--- src/rtl/writeback_stage.sv ---
// Writeback stage: selects the result, buffers up to two completed instructions and
// drains them in order to the register file. Optional retire counter: WB_RETIRE_CNT_EN.
module writeback_stage #(
   parameter int DATA_W   = 32,
   parameter int REG_AW   = 4,
   parameter int CALL_REG = 15
) (
   input  logic              clk,
   input  logic              rst_n,
   input  logic              in_valid,
   output logic              in_ready,
   input  logic              isld,
   input  logic              iscall,
   input  logic              wb_en,
   input  logic [REG_AW-1:0] rd,
   input  logic [DATA_W-1:0] aluresult,
   input  logic [DATA_W-1:0] ldresult,
   input  logic [DATA_W-1:0] pc,
   input  logic              flush,
   output logic              rf_we,
   input  logic              rf_ready,
   output logic [REG_AW-1:0] rf_waddr,
   output logic [DATA_W-1:0] rf_wdata,
   input  logic [REG_AW-1:0] hz_addr,
   output logic              hz_hit,
   output logic [DATA_W-1:0] hz_data,
`ifdef WB_RETIRE_CNT_EN
   output logic [31:0]       retire_count,
`endif
   output logic              busy
);

   typedef struct packed {
      logic              wb_en;
      logic [REG_AW-1:0] waddr;
      logic [DATA_W-1:0] wdata;
   } entry_t;

   localparam logic [DATA_W-1:0] PC_INC   = {{(DATA_W-3){1'b0}}, 3'd4};
   localparam logic [REG_AW-1:0] LINK_REG = REG_AW'(CALL_REG);

   // A call writes its link address and takes priority over a load.
   function automatic entry_t select_entry(
      input logic              call_i,
      input logic              ld_i,
      input logic              we_i,
      input logic [REG_AW-1:0] rd_i,
      input logic [DATA_W-1:0] alu_i,
      input logic [DATA_W-1:0] ld_data_i,
      input logic [DATA_W-1:0] pc_i
   );
      entry_t e;
      e.wb_en = we_i;
      if (call_i) begin
         e.waddr = LINK_REG;
         e.wdata = pc_i + PC_INC;
      end else if (ld_i) begin
         e.waddr = rd_i;
         e.wdata = ld_data_i;
      end else begin
         e.waddr = rd_i;
         e.wdata = alu_i;
      end
      return e;
   endfunction

   function automatic logic fwd_match(
      input logic              valid_i,
      input entry_t            e_i,
      input logic [REG_AW-1:0] addr_i
   );
      return valid_i & e_i.wb_en & (e_i.waddr == addr_i);
   endfunction

   entry_t      ent_r [2];
   logic [1:0]  valid_r;
   logic        wptr_r;
   logic        rptr_r;
   logic [1:0]  count_r;

   entry_t      new_s;
   entry_t      head_s;
   logic        head_valid_s;
   logic        push_s;
   logic        pop_s;
   logic        yng_s;

   // Head-of-queue view, handshake decode and register-file drive.
   always_comb begin
      new_s        = select_entry(iscall, isld, wb_en, rd, aluresult, ldresult, pc);
      head_valid_s = valid_r[rptr_r];
      head_s       = ent_r[rptr_r];
      in_ready     = (count_r < 2'd2);
      push_s       = in_valid & in_ready;
      // Non-writing entries retire without waiting on the register file.
      pop_s        = head_valid_s & (~head_s.wb_en | rf_ready);
      rf_we        = head_valid_s & head_s.wb_en;
      busy         = (count_r != 2'd0);
      if (head_valid_s) begin
         rf_waddr = head_s.waddr;
         rf_wdata = head_s.wdata;
      end else begin
         rf_waddr = {REG_AW{1'b0}};
         rf_wdata = {DATA_W{1'b0}};
      end
   end

   // Forwarding lookup: the slot behind the write pointer holds the youngest entry.
   always_comb begin
      yng_s   = ~wptr_r;
      hz_hit  = 1'b0;
      hz_data = {DATA_W{1'b0}};
      if (fwd_match(valid_r[yng_s], ent_r[yng_s], hz_addr)) begin
         hz_hit  = 1'b1;
         hz_data = ent_r[yng_s].wdata;
      end else if (fwd_match(valid_r[wptr_r], ent_r[wptr_r], hz_addr)) begin
         hz_hit  = 1'b1;
         hz_data = ent_r[wptr_r].wdata;
      end else begin
         hz_hit  = 1'b0;
         hz_data = {DATA_W{1'b0}};
      end
   end

   // FIFO storage, pointers and occupancy.
   always_ff @(posedge clk or negedge rst_n) begin
      if (!rst_n) begin
         ent_r[0] <= '{wb_en: 1'b0, waddr: {REG_AW{1'b0}}, wdata: {DATA_W{1'b0}}};
         ent_r[1] <= '{wb_en: 1'b0, waddr: {REG_AW{1'b0}}, wdata: {DATA_W{1'b0}}};
         valid_r  <= 2'b00;
         wptr_r   <= 1'b0;
         rptr_r   <= 1'b0;
         count_r  <= 2'd0;
      end else if (flush) begin
         valid_r  <= 2'b00;
         wptr_r   <= 1'b0;
         rptr_r   <= 1'b0;
         count_r  <= 2'd0;
      end else begin
         if (pop_s) begin
            valid_r[rptr_r] <= 1'b0;
            rptr_r          <= ~rptr_r;
         end else begin
            rptr_r          <= rptr_r;
         end
         if (push_s) begin
            ent_r[wptr_r]   <= new_s;
            valid_r[wptr_r] <= 1'b1;
            wptr_r          <= ~wptr_r;
         end else begin
            wptr_r          <= wptr_r;
         end
         case ({push_s, pop_s})
            2'b10:   count_r <= count_r + 2'd1;
            2'b01:   count_r <= count_r - 2'd1;
            default: count_r <= count_r;
         endcase
      end
   end

`ifdef WB_RETIRE_CNT_EN
   // Retired-instruction counter; a handshake in a flush cycle still retires.
   always_ff @(posedge clk or negedge rst_n) begin
      if (!rst_n) begin
         retire_count <= 32'd0;
      end else if (pop_s) begin
         retire_count <= retire_count + 32'd1;
      end else begin
         retire_count <= retire_count;
      end
   end
`endif

endmodule
--- config.mk ---
export PLATFORM = asap7
export DESIGN_NAME = writeback_stage
export DESIGN_NICKNAME = d
export VERILOG_FILES = /design/src/rtl/writeback_stage.sv
export SDC_FILE = /design/constraint.sdc
export NUM_CORES = 1
export LEC_CHECK = 0
export BUFFER_PORTS_ARGS = -buffer_cell BUFx2_ASAP7_75t_R
export CAP_MARGIN = 30
export CORE_MARGIN = 1.2
export CORE_UTILIZATION = 30
export CORNER = BC
export DETAILED_ROUTE_END_ITERATION = 8
export PLACE_DENSITY_LB_ADDON = 0.05
export SKIP_CTS_REPAIR_TIMING = 1
export SYNTH_ARGS = -nofsm -noshare
export SYNTH_HDL_FRONTEND = slang
export SYNTH_SLANG_ARGS = --single-unit
--- constraint.sdc ---
# times in ps, capacitances in fF
create_clock -name clk -period 460 [get_ports clk]
set_clock_uncertainty 15 [all_clocks]
set_input_delay 0 -clock clk [delete_from_list [all_inputs] [get_ports clk]]
set_output_delay 0 -clock clk [all_outputs]
set_load 10 [all_outputs]
After elaboration in Yosys (flattened, before gate mapping)
Cells that the tools add are included.
Widths: inputs -> output; s select.

cells by class
  multiplexer cells = 40
  bitwise gates (word level) = 18
  $add $sub $neg = 3
  equal/unequal tests = 4
  reduce and logical (&&, ||, !) cells = 8
  $lt $le $gt $ge = 10

operators with widths
  operator               number
  $mux 37                10
  $mux 32                4
  $bwmux 74              1
  $demux 37 s1           1
  $mux 36                1
  $add 32x3->32 const B  1
  $mux 1                 14
  $mux 2                 5
  $eq 4x4->1             2
  $and 1x1->1            7
  $ge 2x2->1 const B     3
  $lt 1x2->1 const B     3
  $not 1->2              3
  $reduce_bool 2->1      3
  $mux 4                 1
  $not 1->1              4
  $pmux 2 s2             1
  $logic_and 1x1->1      3
  $reduce_bool 3->1      1
  $add 2x1->2 const B    1
  $and 2x2->2            1
  $demux 1 s1            2
  $eq 2x1->1 const B     1
  $eq 2x2->1 const B     1
  other kinds (8)        9

word-level totals
  output and inout bits = 72
  register bits after elaboration = 80

Logic depth before layout (Yosys ltp)
Gate-level depths: netlist of the first run.

  depth after elaboration = 12
  gate-level depth with buffers = 9
  depth with buffers taken out = 6

Worst setup path after synthesis of the first run
Ideal clock, no wire load.

  kind = flip-flop to output port
  start = register wptr_r
  end = output hz_data[11]
  cell stages (with the launch flop) = 10
  path buffers = 3
  slack = 193.9 ps
  arrival time = 251.1 ps
  required time = 445.0 ps
  path through = DFFASRHQNx1 INVx2 BUFx4f AO21x1 XNOR2x1 OR4x1 BUFx6f BUFx4f OR4x1 NAND3x1

between the ends
  cells in the longest elaborated chain, start to end = 8
  elaborated cells between the ends (all ways) = 21
  those cells by class = eq/ne: 2; mux: 12; bitwise: 7

RTL lines
  element                                                              RTL line       RTL
  from (decl)                                                          77             logic wptr_r;
  from (signal assigned)                                               149            wptr_r <= ~wptr_r;
  from (signal assigned)                                               151            wptr_r <= wptr_r;
  $not 1->2 (implied by the code) / $not 1->1 (equally long branches)  116, 118, 110
  $mux 37 (implied by the code) / $not 1->2 (equally long branches)    118, 113, 115
  $mux 37 (on tied branches) (2 in a row)                              118, 115
  $eq 4x4->1, or another cell as far along                             72             return valid_i & e_i.wb_en & (e_i.waddr == addr_i);
  $and 1x1->1 / $eq 4x4->1 (equally long branches)                     72
  $mux 32 / $and 1x1->1 (equally long branches)                        116, 72
  $mux 32 *                                                            113            if (fwd_match(valid_r[yng_s], ent_r[yng_s], hz_addr)) begin
  to (decl)                                                            26             output logic [DATA_W-1:0] hz_data,

Every way passes the cells marked *; elsewhere a longest branch is shown, timed or not. The select of a mux whose other input is x is not followed.

Worst setup path after layout of the first run
  start = register wptr_r
  end = output hz_data[18]

Same word-level chain as after synthesis.

==> impl_results.md, run 1 <==
- Status: complete, but fails checks
- Failing checks: hold timing
- Synth Area per Inst: 0.1232 um^2
- Post-synthesis compound-gate area fraction: 22.39%
- DIE HEIGHT: 21.83 um
- Initial core utilization: 30.49%
- Max IR drop VDD: 0.003578 V
- Core area: 371.6 um^2
- Worst slew margin: 39.60%
- Vias per cell: 7.254
- Setup TNS Final: 0 ps
- Synth area leader: DFFASRHQNx1
- CTS root buf: BUFx4
- Avg WL per Cell: 2.544 um
- Synth top area cells: DFFASRHQNx1 27%, OR4x1 12%, AO221x1 6.2%, OA211x2 6.2%, AND2x2 5.8%
- Die area: 476.7 um^2
- Unrepaired setup endpoints after global routing: false
- Post-Syn Area: 113.3 um^2
- CTS Buf Count: 9
- Worst slew pin tran: 193.3 ps
- #FFs+latches synth: 80
- IO Pins: 184
- MaxCap Viol Count: 0
- DRC viols: 0
- Clock latency on the worst-skew pair: 50 ps
- First-pass GRT wire length: 5.411 mm
- Count of pins over their slew limit: 0
- Cell breakdown of the critical path: INVx2 -> BUFx3 -> AO21x1 -> XNOR2x2 -> OR4x1 -> AO221x1 -> NAND3x1 -> BUFx2
- CP Capture Type: primary output
- CTS H-tree depth: 3
- Total grt overflow: 0
- CP arrival: 401 ps
- Internal power: 1037 uW
- YS warnings: 1
- CTS tree: done
- Pre-Repair DR Iteration Count: 8
- # rows: 71
- Fin crit share: 90.34%
- Reg clk slew, reported paths: 21 ps
- # clock sinks: 80
- Fin. Hold Viols: 10
- Clock power frac: 8.6%
- Port Buffer Count: 183
- Xor/xnor share of the synthesized area: 5.533%
- Share of power burned in combinational logic: 62.7%
- Slowest cell on crit path: XNOR2x2
- Die Wd: 21.83 um
- Flop pwr share: 28.7%
- Seq/Total Area, Yosys: 26.77%
- Area share of and/or/nand/nor cells after synthesis: 35.50%
- Largest net degree at the start of global routing: 80
- CP required: 445 ps
- Switching power: 1051 uW
- Largest family of logic cells by synthesized area: simple AND/OR/NAND/NOR gates
- Final min period: 415.6 ps
- HP Class: in2reg
- Iter 0 DRT Violations: 254
- Post-Synthesis Cells: 920
- WL final: 3.864 mm
- Worst setup path category: reg2out
- Fin Hold WS: -10.52 ps
- Max Fanout on Critical Path: 65
- Total number of vias: 11,020
- Startpoint class of the critical path: flip-flop
- Leak Pwr: 0.08289 uW
- Vias in the first global route: 8,650
- Pwr Density: 14,000 nW/um^2
- Bufs on Longest Clock Path: 2
- Post-DP HPWL: 2.696 mm
- Fill cells: 2,062
- RD Place Congestion: 0.5358
- Max Freq: 2.406 GHz
- Nets@finish: 1,484
- Routed Antenna Nets: 0
- All-Layer GR Usage: 9.079%
- Layout cell share with drive strength beyond 1: 48.95%
- # diodes: 0
- Adder-cell share of the synthesized area: 0%
- Sw frac: 50.35%
- Final setup viols: 0
- Cell variety after synth: 30
- Worst stage delay on the critical path: 75 ps
- Layout area overhead: 31.59%
- Share of Yosys cell area claimed by the top area cell type: 26.77%
-- cell usage in the layout (no fill, tap or decap), drive strengths merged --
cell type,count
OAI21,6
DFFASRHQN,80
NAND3,32
AOI21,13
OAI22,3
AND3,19
NOR2,28
AND5,7
TIEHI,80
AND4,19
OA22,1
OR2,11
AO221,48
AOI221,8
XNOR2,30
OA21,14
OA211,60
XOR2,9
OR3,18
AO21,63
INV,87
NAND2,67
AND2,75
BUF,469
OR4,130
-- cell usage after synthesis --
master,n
AND2x2,75
AND3x1,19
AND4x1,19
AND5x1,7
AO21x1,63
AO221x1,48
AOI21x1,13
AOI221x1,8
BUFx2,86
BUFx3,3
BUFx4f,3
BUFx6f,4
DFFASRHQNx1,80
INVx1,81
INVx2,1
NAND2x1,67
NAND3x1,32
NOR2x1,28
OA211x2,60
OA21x2,14
OA22x2,1
OAI21x1,6
OAI22x1,3
OR2x2,11
OR3x1,18
OR4x1,130
TIEHIx1,1
XNOR2x1,1
XNOR2x2,29
XOR2x2,9
-- area by class of cell --
type,instances,area (um^2),share of cell area (%)
Tie cell,80,3.499,2.347
Clock buffer,11,1.225,0.8214
Tap cell,142,4.141,2.777
Multi-Input combinational cell,661,71.86,48.20
Clock inverter,5,0.4666,0.3129
Inverter,82,3.601,2.415
Timing Repair Buffer,458,33.97,22.79
Sequential cell,80,30.33,20.34
-- logic make-up (layout without fill, tap and decap cells) --
family / count (synthesis) / after routing
simple gates: 406 / 406
compound gates: 216 / 216
buf+inv: 178 / 556
flops: 80 / 80
xor+xnor: 39 / 39
other cells: 1 / 80
-- stage by stage --
stage / worst slack [ps] / util, % / total power (uW) / std cells / instance area, um^2
floorplan: 193.9 / - / 1583 / 999 / 116.8
global placement: 110.8 / 34.58 / 1799 / 1246 / 128.5
detailed placement: 113.6 / 34.66 / 1801 / 1248 / 128.8
CTS: 55.46 / 35.12 / 1976 / 1264 / 130.5
global route: 35.88 / 40.12 / 2159 / 1519 / 149.1
finish: 44.44 / 40.12 / 2088 / 1519 / 149.1
-- registers in the layout, summed over array words and instances, names as in the netlist --
| name | flops |
|---|---|
| ent_r | 74 |
| count_r | 2 |
| valid_r | 2 |
| rptr_r | 1 |
| wptr_r | 1 |
-- worst max-delay path: cells and delay by family, from the launching register on --
kind / cells / cell delay [ps]
compound gates: 2 / 41
xor+xnor: 1 / 75
flops: 1 / 51
buf+inv: 3 / 93
simple gates: 2 / 53
-- layer usage --
metal / vias to the layer above / wire length, um / track usage, %
M6: 0 / 0 / 0
M5: 0 / 84 / 1.788
M3: 575 / 1797 / 16.96
M7: - / 0 / 0
M4: 93 / 294 / 3.094
M2: 6164 / 1687 / 22.54
M1: 4187 / - / -
-- worst paths after layout --
check / startpoint / endpoint / slack (ps) / cells past startpoint
worst max register to register: wptr_r$_DFFE_PN0P_ / ent_r[29]$_DFFE_PN0P_ / 131 / 9
worst min-delay path: pc[13] / ent_r[13]$_DFFE_PN0P_ / -11 / 4
worst max-delay path: wptr_r$_DFFE_PN0P_ / hz_data[18] / 44 / 8
max in group asynchronous: rst_n / ent_r[3]$_DFFE_PN0P_ / 371 / 7
worst min register to register: ent_r[72]$_DFFE_PN0P_ / ent_r[72]$_DFFE_PN0P_ / 40 / 2
min in group asynchronous: rst_n / ent_r[10]$_DFFE_PN0P_ / 3 / 6
-- power groups by stage --
stage	Combinational (uW)	Clock [uW]	Sequential, uW
finish	1310	179	600
global route	1360	188	610
CTS	1200	181	598
detailed placement	1200	0	606
global placement	1190	0	607
floorplan	1010	0	568
Power figures use the tool's default switching activity.
==> run 2: changes to the inputs <==
GPL_ROUTABILITY_DRIVEN = 0   (was not set)
clock period = 390 ps   (was 460 ps; I/O delays follow)
==> impl_results.md, run 2 (same netlist as run 1, synthesis figures left out) <==
- CP Capture Type: primary output
- Largest register FFs: 74 (unchanged)
- Most flops, register: ent_r
- Pre-Repair DR Iteration Count: 4 (-4)
- Routed Antenna Nets: 0 (unchanged)
- MaxCap Viol Count: 0 (unchanged)
- WL final: 3.883 mm (+0.49%)
- Max Freq: 2.666 GHz
- Layout area overhead: 31.95%
- CTS Buf Count: 9 (unchanged)
- Largest net degree at the start of global routing: 80 (unchanged)
- Failing checks: hold timing
- CP top delay family: simple AND/OR/NAND/NOR gates
- Cell breakdown of the critical path: BUFx12 -> AND2x4 -> AO21x1 -> XNOR2x1 -> OR4x1 -> BUFx8 -> OR4x1 -> NAND3x1 -> BUFx2
- M3 wire len: 1.802 mm (+0.28%)
- Initial core utilization: 30.49% (unchanged)
- HP Class: in2reg
- Vias per cell: 7.199 (-0.75%)
- Critical Path Source: wptr_r$_DFFE_PN0P_
- Final setup viols: 0 (unchanged)
- Total number of vias: 10,940 (-0.75%)
- FF-to-FF Start: wptr_r$_DFFE_PN0P_
- Vias in the first global route: 8,790 (+1.6%)
- Avg WL per Cell: 2.556 um (+0.49%)
- M2 WL: 1.695 mm (+0.47%)
- Worst slew pin tran: 175.6 ps (-17.73 ps)
- Nets@finish: 1,484 (unchanged)
- Clock latency on the worst-skew pair: 50 ps (about the same)
- Status: complete, but fails checks
- Layout cell share with drive strength beyond 1: 48.95% (unchanged)
- # diodes: 0 (unchanged)
- Die area: 476.7 um^2 (unchanged)
- Startpoint class of the critical path: flip-flop
- Worst setup path category: reg2out
- Worst stage delay on the critical path: 56 ps (-19 ps)
- Placed cell areas: 129.0 um^2 (+0.14%)
- CTS H-tree depth: 3 (unchanged)
- Setup TNS Final: 0 ps (unchanged)
- R2R cell count: 9 (unchanged)
- Crit path depth: 9 (+1)
- Max Fanout on Critical Path: 65 (unchanged)
- Bufs on Longest Clock Path: 2 (unchanged)
- CP required: 375 ps (-70 ps)
- Fill cells: 2,119 (+2.8%)
- Fin Hold WS: -11.85 ps (-1.328 ps)
- Most frequent cells in the layout: 430 x BUFx2, 130 x OR4x1, 81 x INVx1
- Most frequent CP cell: OR4x1
- Fin. Hold Viols: 12 (+2)
- IO Pins: 184 (unchanged)
- Most common cell after layout, fill and taps aside: BUFx2
- Design Area, Final: 149.5 um^2 (+0.27%)
- DIE HEIGHT: 21.83 um (unchanged)
- Fin crit share: 96.18%
- M4 WL: 312 um (+6.1%)
- Final min period: 375.1 ps
- CTS tree: done
- Reg clk slew, reported paths: 21 ps (about the same)
- Iter 0 DRT Violations: 253 (-0.39%)
- Unrepaired setup endpoints after global routing: false
- Slowest cell on crit path: DFFASRHQNx1
- Worst setup endpoint: hz_data[12]
- CP arrival: 360 ps (-40 ps)
- Post-DP HPWL: 2.618 mm (-2.9%)
- Core area: 371.6 um^2 (unchanged)
- Max IR drop VDD: 0.005395 V (+51%)
- # clock sinks: 80 (unchanged)
- WP buf/inv: 3 (unchanged)
- R2R Path End: ent_r[21]$_DFFE_PN0P_
- Reg2reg setup slack: 55 ps (-76 ps)
- Biggest regs: ent_r (74), count_r (2), valid_r (2)
- Pwr Density: 16,560 nW/um^2 (+18%)
- CTS root buf: BUFx4
- All-Layer GR Usage: 9.045% (-0.034 points)
- First-pass GRT wire length: 5.409 mm (about the same)
- Port Buffer Count: 183 (unchanged)
- Total grt overflow: 0 (unchanged)
- Count of pins over their slew limit: 0 (unchanged)
- DRC viols: 0 (unchanged)
- Die Wd: 21.83 um (unchanged)
- Leak Pwr: 0.08375 uW (+1.0%)
- # rows: 71 (unchanged)
- Worst slew margin: 45.14% (+5.5 points)
## run 2: cell count changes in the layout (fill, tap and decap cells not counted), moves of 2 or more
| cell | before | now |
|---|---|---|
| BUFx3 | 15 | 19 |
| INVx5 | 3 | 1 |
| BUFx2 | 439 | 430 |
| BUFx8 | 0 | 2 |
| INVx4 | 1 | 4 |
## run 2: worst min-delay path by stage
stage,from,to,slack (ps),cells after the start
2_1_floorplan,rst_n,count_r[0]$_DFFE_PN0P_,-32,0
3_3_place_gp,flush,count_r[1]$_DFFE_PN0P_,2,2
3_5_place_dp,wb_en,ent_r[73]$_DFFE_PN0P_,1,2
4_1_cts,wb_en,ent_r[73]$_DFFE_PN0P_,-56,2
5_1_grt,pc[13],ent_r[13]$_DFFE_PN0P_,-13,4
6_report,pc[13],ent_r[13]$_DFFE_PN0P_,-12,4
## run 2: worst reg2reg max path, stage delays in order, from the launching register on
cell and delay (ps):
DFFASRHQNx1 56, INVx2 21, BUFx3 50, AND4x1 84
BUFx3 40, AND2x2 21, AO221x1 14, BUFx2 14
INVx1 5, BUFx2 12
## run 2: power breakdown
part / switching, uW / total (uW) / internal [uW] / leakage [uW]
Sequential: 195 / 707 / 511 / 0.00945
Combinational: 926 / 1570 / 641 / 0.0731
Clock: 126 / 203 / 76.6 / 0.00123
## run 2: area by class of cell
type                    instances  area, um^2  area share [%]
flip-flops and latches         80       30.33           20.28
tie cells                      80       3.499           2.341
clock inverters                 6      0.5249          0.3511
repair buffers                458       34.39           23.01
multi-input cells             661       71.92           48.11
inverters                      82       3.601           2.409
well taps                     142       4.141           2.770
clock buffers                  10       1.094          0.7314
## run 2: metrics by stage
step	power (uW)	worst slack (ps)	utilization, %	cells	hold slack (ps)
finish	2476	14.89	40.23	1519	-11.85
global route	2560	0.4134	40.23	1519	-13.41
CTS	2328	13.34	35.14	1264	-55.99
detailed placement	2130	72.00	34.71	1248	1.399
global placement	2124	68.55	34.63	1246	1.809
floorplan	1867	123.9	-	999	-31.90
## run 2: per-layer routing
metal / part of all wire (%) / GRT usage, %
M2: 44 / 22.62
M3: 46 / 16.85
M4: 8.0 / 3.255
M5: 1.9 / 1.487
M6: 0 / 0
M7: 0 / 0
==> run 3: changes to the inputs <==
CORE_MARGIN = 1   (was 1.2)
==> impl_results.md, run 3 (same netlist as run 1, synthesis figures left out) <==
- Avg WL per Cell: 2.474 um (-3.2%)
- Routed Antenna Nets: 0 (unchanged)
- Clock latency on the worst-skew pair: 50 ps (about the same)
- Nets@finish: 1,489 (+0.34%)
- WHS Path Cells: 4 (unchanged)
- Sw frac: 49.71% (-0.68 points)
- Port Buffer Count: 183 (unchanged)
- Worst slew margin: 49.22% (+4.1 points)
- Max IR drop VDD: 0.004845 V (-10%)
- MaxCap Viol Count: 0 (unchanged)
- Fin crit share: 97.69% (+1.5 points)
- WL final: 3.771 mm (-2.9%)
- CTS root buf: BUFx4
- Count of pins over their slew limit: 0 (unchanged)
- Biggest regs: ent_r (74), count_r (2), valid_r (2)
- Largest net degree at the start of global routing: 81 (+1.3%)
- Vias per cell: 7.217 (+0.24%)
- # diodes: 0 (unchanged)
- Most common cell after layout, fill and taps aside: BUFx2
- Vias in the first global route: 8,804 (+0.16%)
- CTS tree: done
- CTS Buf Count: 9 (unchanged)
- Layout Cells excl Fill: 1,524 (+0.33%)
- DRC viols: 0 (unchanged)
- FF-to-FF Start: wptr_r$_DFFE_PN0P_
- Cell breakdown of the critical path: INVx2 -> BUFx4f -> AO21x1 -> XNOR2x2 -> BUFx5 -> OR4x1 -> AO221x1 -> NAND3x1 -> BUFx2
- Startpoint class of the critical path: flip-flop
- Layout area overhead: 32.16%
- Final min period: 381.0 ps (+5.878 ps)
- CP required: 375 ps (about the same)
- Fin Hold WS: -10.10 ps (+1.749 ps)
- Internal power: 1240 uW (+0.98%)
- Max Fanout on Critical Path: 65 (unchanged)
- Worst slew pin tran: 162.5 ps (-13.08 ps)
- Area occupied by multi-input gates: 71.88 um^2 (about the same)
- Total grt overflow: 0 (unchanged)
- Unrepaired setup endpoints after global routing: false
- Total number of vias: 11,000 (+0.57%)
- Flop pwr share: 28.4% (about the same)
- Share of power burned in combinational logic: 63.0% (-0.3 points)
- HP Class: in2reg
- Bufs on Longest Clock Path: 2 (unchanged)
- Reg clk slew, reported paths: 22 ps (about the same)
- Initial core utilization: 30.49% (unchanged)
- CP arrival: 366 ps (+6 ps)
- # rows: 71 (unchanged)
- R2R Path End: ent_r[17]$_DFFE_PN0P_
- Pre-Repair DR Iteration Count: 4 (unchanged)
- Worst setup path category: reg2out
- Die Wd: 21.43 um (-1.8%)
- Max Freq: 2.625 GHz (-1.5%)
- Failing checks: hold timing
- Pwr Density: 16,470 nW/um^2 (-0.54%)
- DP Cell Count: 1,250 (+0.16%)
- Clock power frac: 8.6% (+0.4 points)
- Worst stage delay on the critical path: 62 ps (+6 ps)
- CTS H-tree depth: 3 (unchanged)
- Setup TNS Final: 0 ps (unchanged)
- Hold Path End: ent_r[26]$_DFFE_PN0P_
- Status: complete, but fails checks
- Reg2reg setup slack: 66 ps (+11 ps)
- Fill cells: 2,159 (+1.9%)
- DIE HEIGHT: 21.43 um (-1.8%)
- Post-DP HPWL: 2.560 mm (-2.2%)
- Hold path start: pc[26]
- Largest register FFs: 74 (unchanged)
- Placed cell areas: 129.1 um^2 (about the same)
- IO Pins: 184 (unchanged)
- Most flops, register: ent_r
- R2R cell count: 7 (-2)
- Final setup viols: 0 (unchanged)
- First-pass GRT wire length: 5.316 mm (-1.7%)
- Slowest cell on crit path: DFFASRHQNx1
- All-Layer GR Usage: 9.341% (+0.30 points)
- Layout cell share with drive strength beyond 1: 49.20% (+0.26 points)
- Iter 0 DRT Violations: 336 (+33%)
- Design Area, Final: 149.7 um^2 (+0.16%)
- Core area: 371.6 um^2 (unchanged)
- # clock sinks: 80 (unchanged)
- Die area: 459.4 um^2 (-3.6%)
- Leak Pwr: 0.08384 uW (about the same)
- CP Capture Type: primary output
- Register Area: 30.33 um^2 (unchanged)
- Most frequent cells in the layout: 440 x BUFx2, 129 x OR4x1, 81 x INVx1
- Fin. Hold Viols: 9 (-3)
- Switching power: 1226 uW (-1.7%)
run 3: changes by cell type in the layout (fill, tap and decap cells not counted), sizes merged:
cell and change:
BUF +7, INV -2
run 3: how the worst max path moves through the flow:
stage	cells after the start	endpoint	slack, ps	from
6_report	9	hz_data[24]	9	wptr_r$_DFFE_PN0P_
5_1_grt	9	hz_data[26]	1	wptr_r$_DFFE_PN0P_
4_1_cts	9	hz_data[21]	-15	wptr_r$_DFFE_PN0P_
3_5_place_dp	9	hz_data[21]	45	wptr_r$_DFFE_PN0P_
3_3_place_gp	9	hz_data[21]	45	wptr_r$_DFFE_PN0P_
2_1_floorplan	9	hz_data[11]	124	wptr_r$_DFFE_PN0P_
run 3: stage by stage:
| step | worst slack, ps | util (%) | total power [uW] |
|---|---|---|---|
| 4_1_cts | -14.65 | 35.20 | 2326 |
| 5_1_grt | 1.362 | 40.29 | 2558 |
| 2_1_floorplan | 123.9 | - | 1867 |
| 6_report | 9.017 | 40.29 | 2467 |
| 3_3_place_gp | 45.34 | 34.69 | 2115 |
| 3_5_place_dp | 44.80 | 34.74 | 2118 |
run 3: cell type report:
type / count / share of cell area (%)
multi-input cells: 661 / 48.00
repair buffers: 463 / 23.09
flip-flops and latches: 80 / 20.25
well taps: 142 / 2.765
inverters: 82 / 2.405
tie cells: 80 / 2.337
clock buffers: 12 / 0.9348
clock inverters: 4 / 0.2142
run 3: power by group through the flow:
stage	Clock (uW)	Sequential [uW]	Combinational (uW)
5_1_grt	226	714	1620
6_report	212	701	1550
3_5_place_dp	0	710	1410
2_1_floorplan	0	670	1200
3_3_place_gp	0	712	1400
4_1_cts	216	701	1410
run 3: critical path: cells and delay by family (launching register included):
| family | cells | cell delay [ps] |
|---|---|---|
| AOI/OAI and AO/OA | 2 | 42 |
| xor gates and xnor gates | 1 | 25 |
| buffers and inverters | 4 | 115 |
| DFF | 1 | 62 |
| and+or+nand+nor | 2 | 46 |
run 3: per-layer routing:
| layer | global-route usage, % | up-vias | wire length, um |
|---|---|---|---|
| M1 | - | 4196 | - |
| M2 | 23.79 | 6186 | 1672 |
| M3 | 17.13 | 536 | 1719 |
| M4 | 3.111 | 80 | 302 |
| M5 | 1.712 | 0 | 76 |
| M6 | 0 | 0 | 0 |
| M7 | 0 | - | 0 |
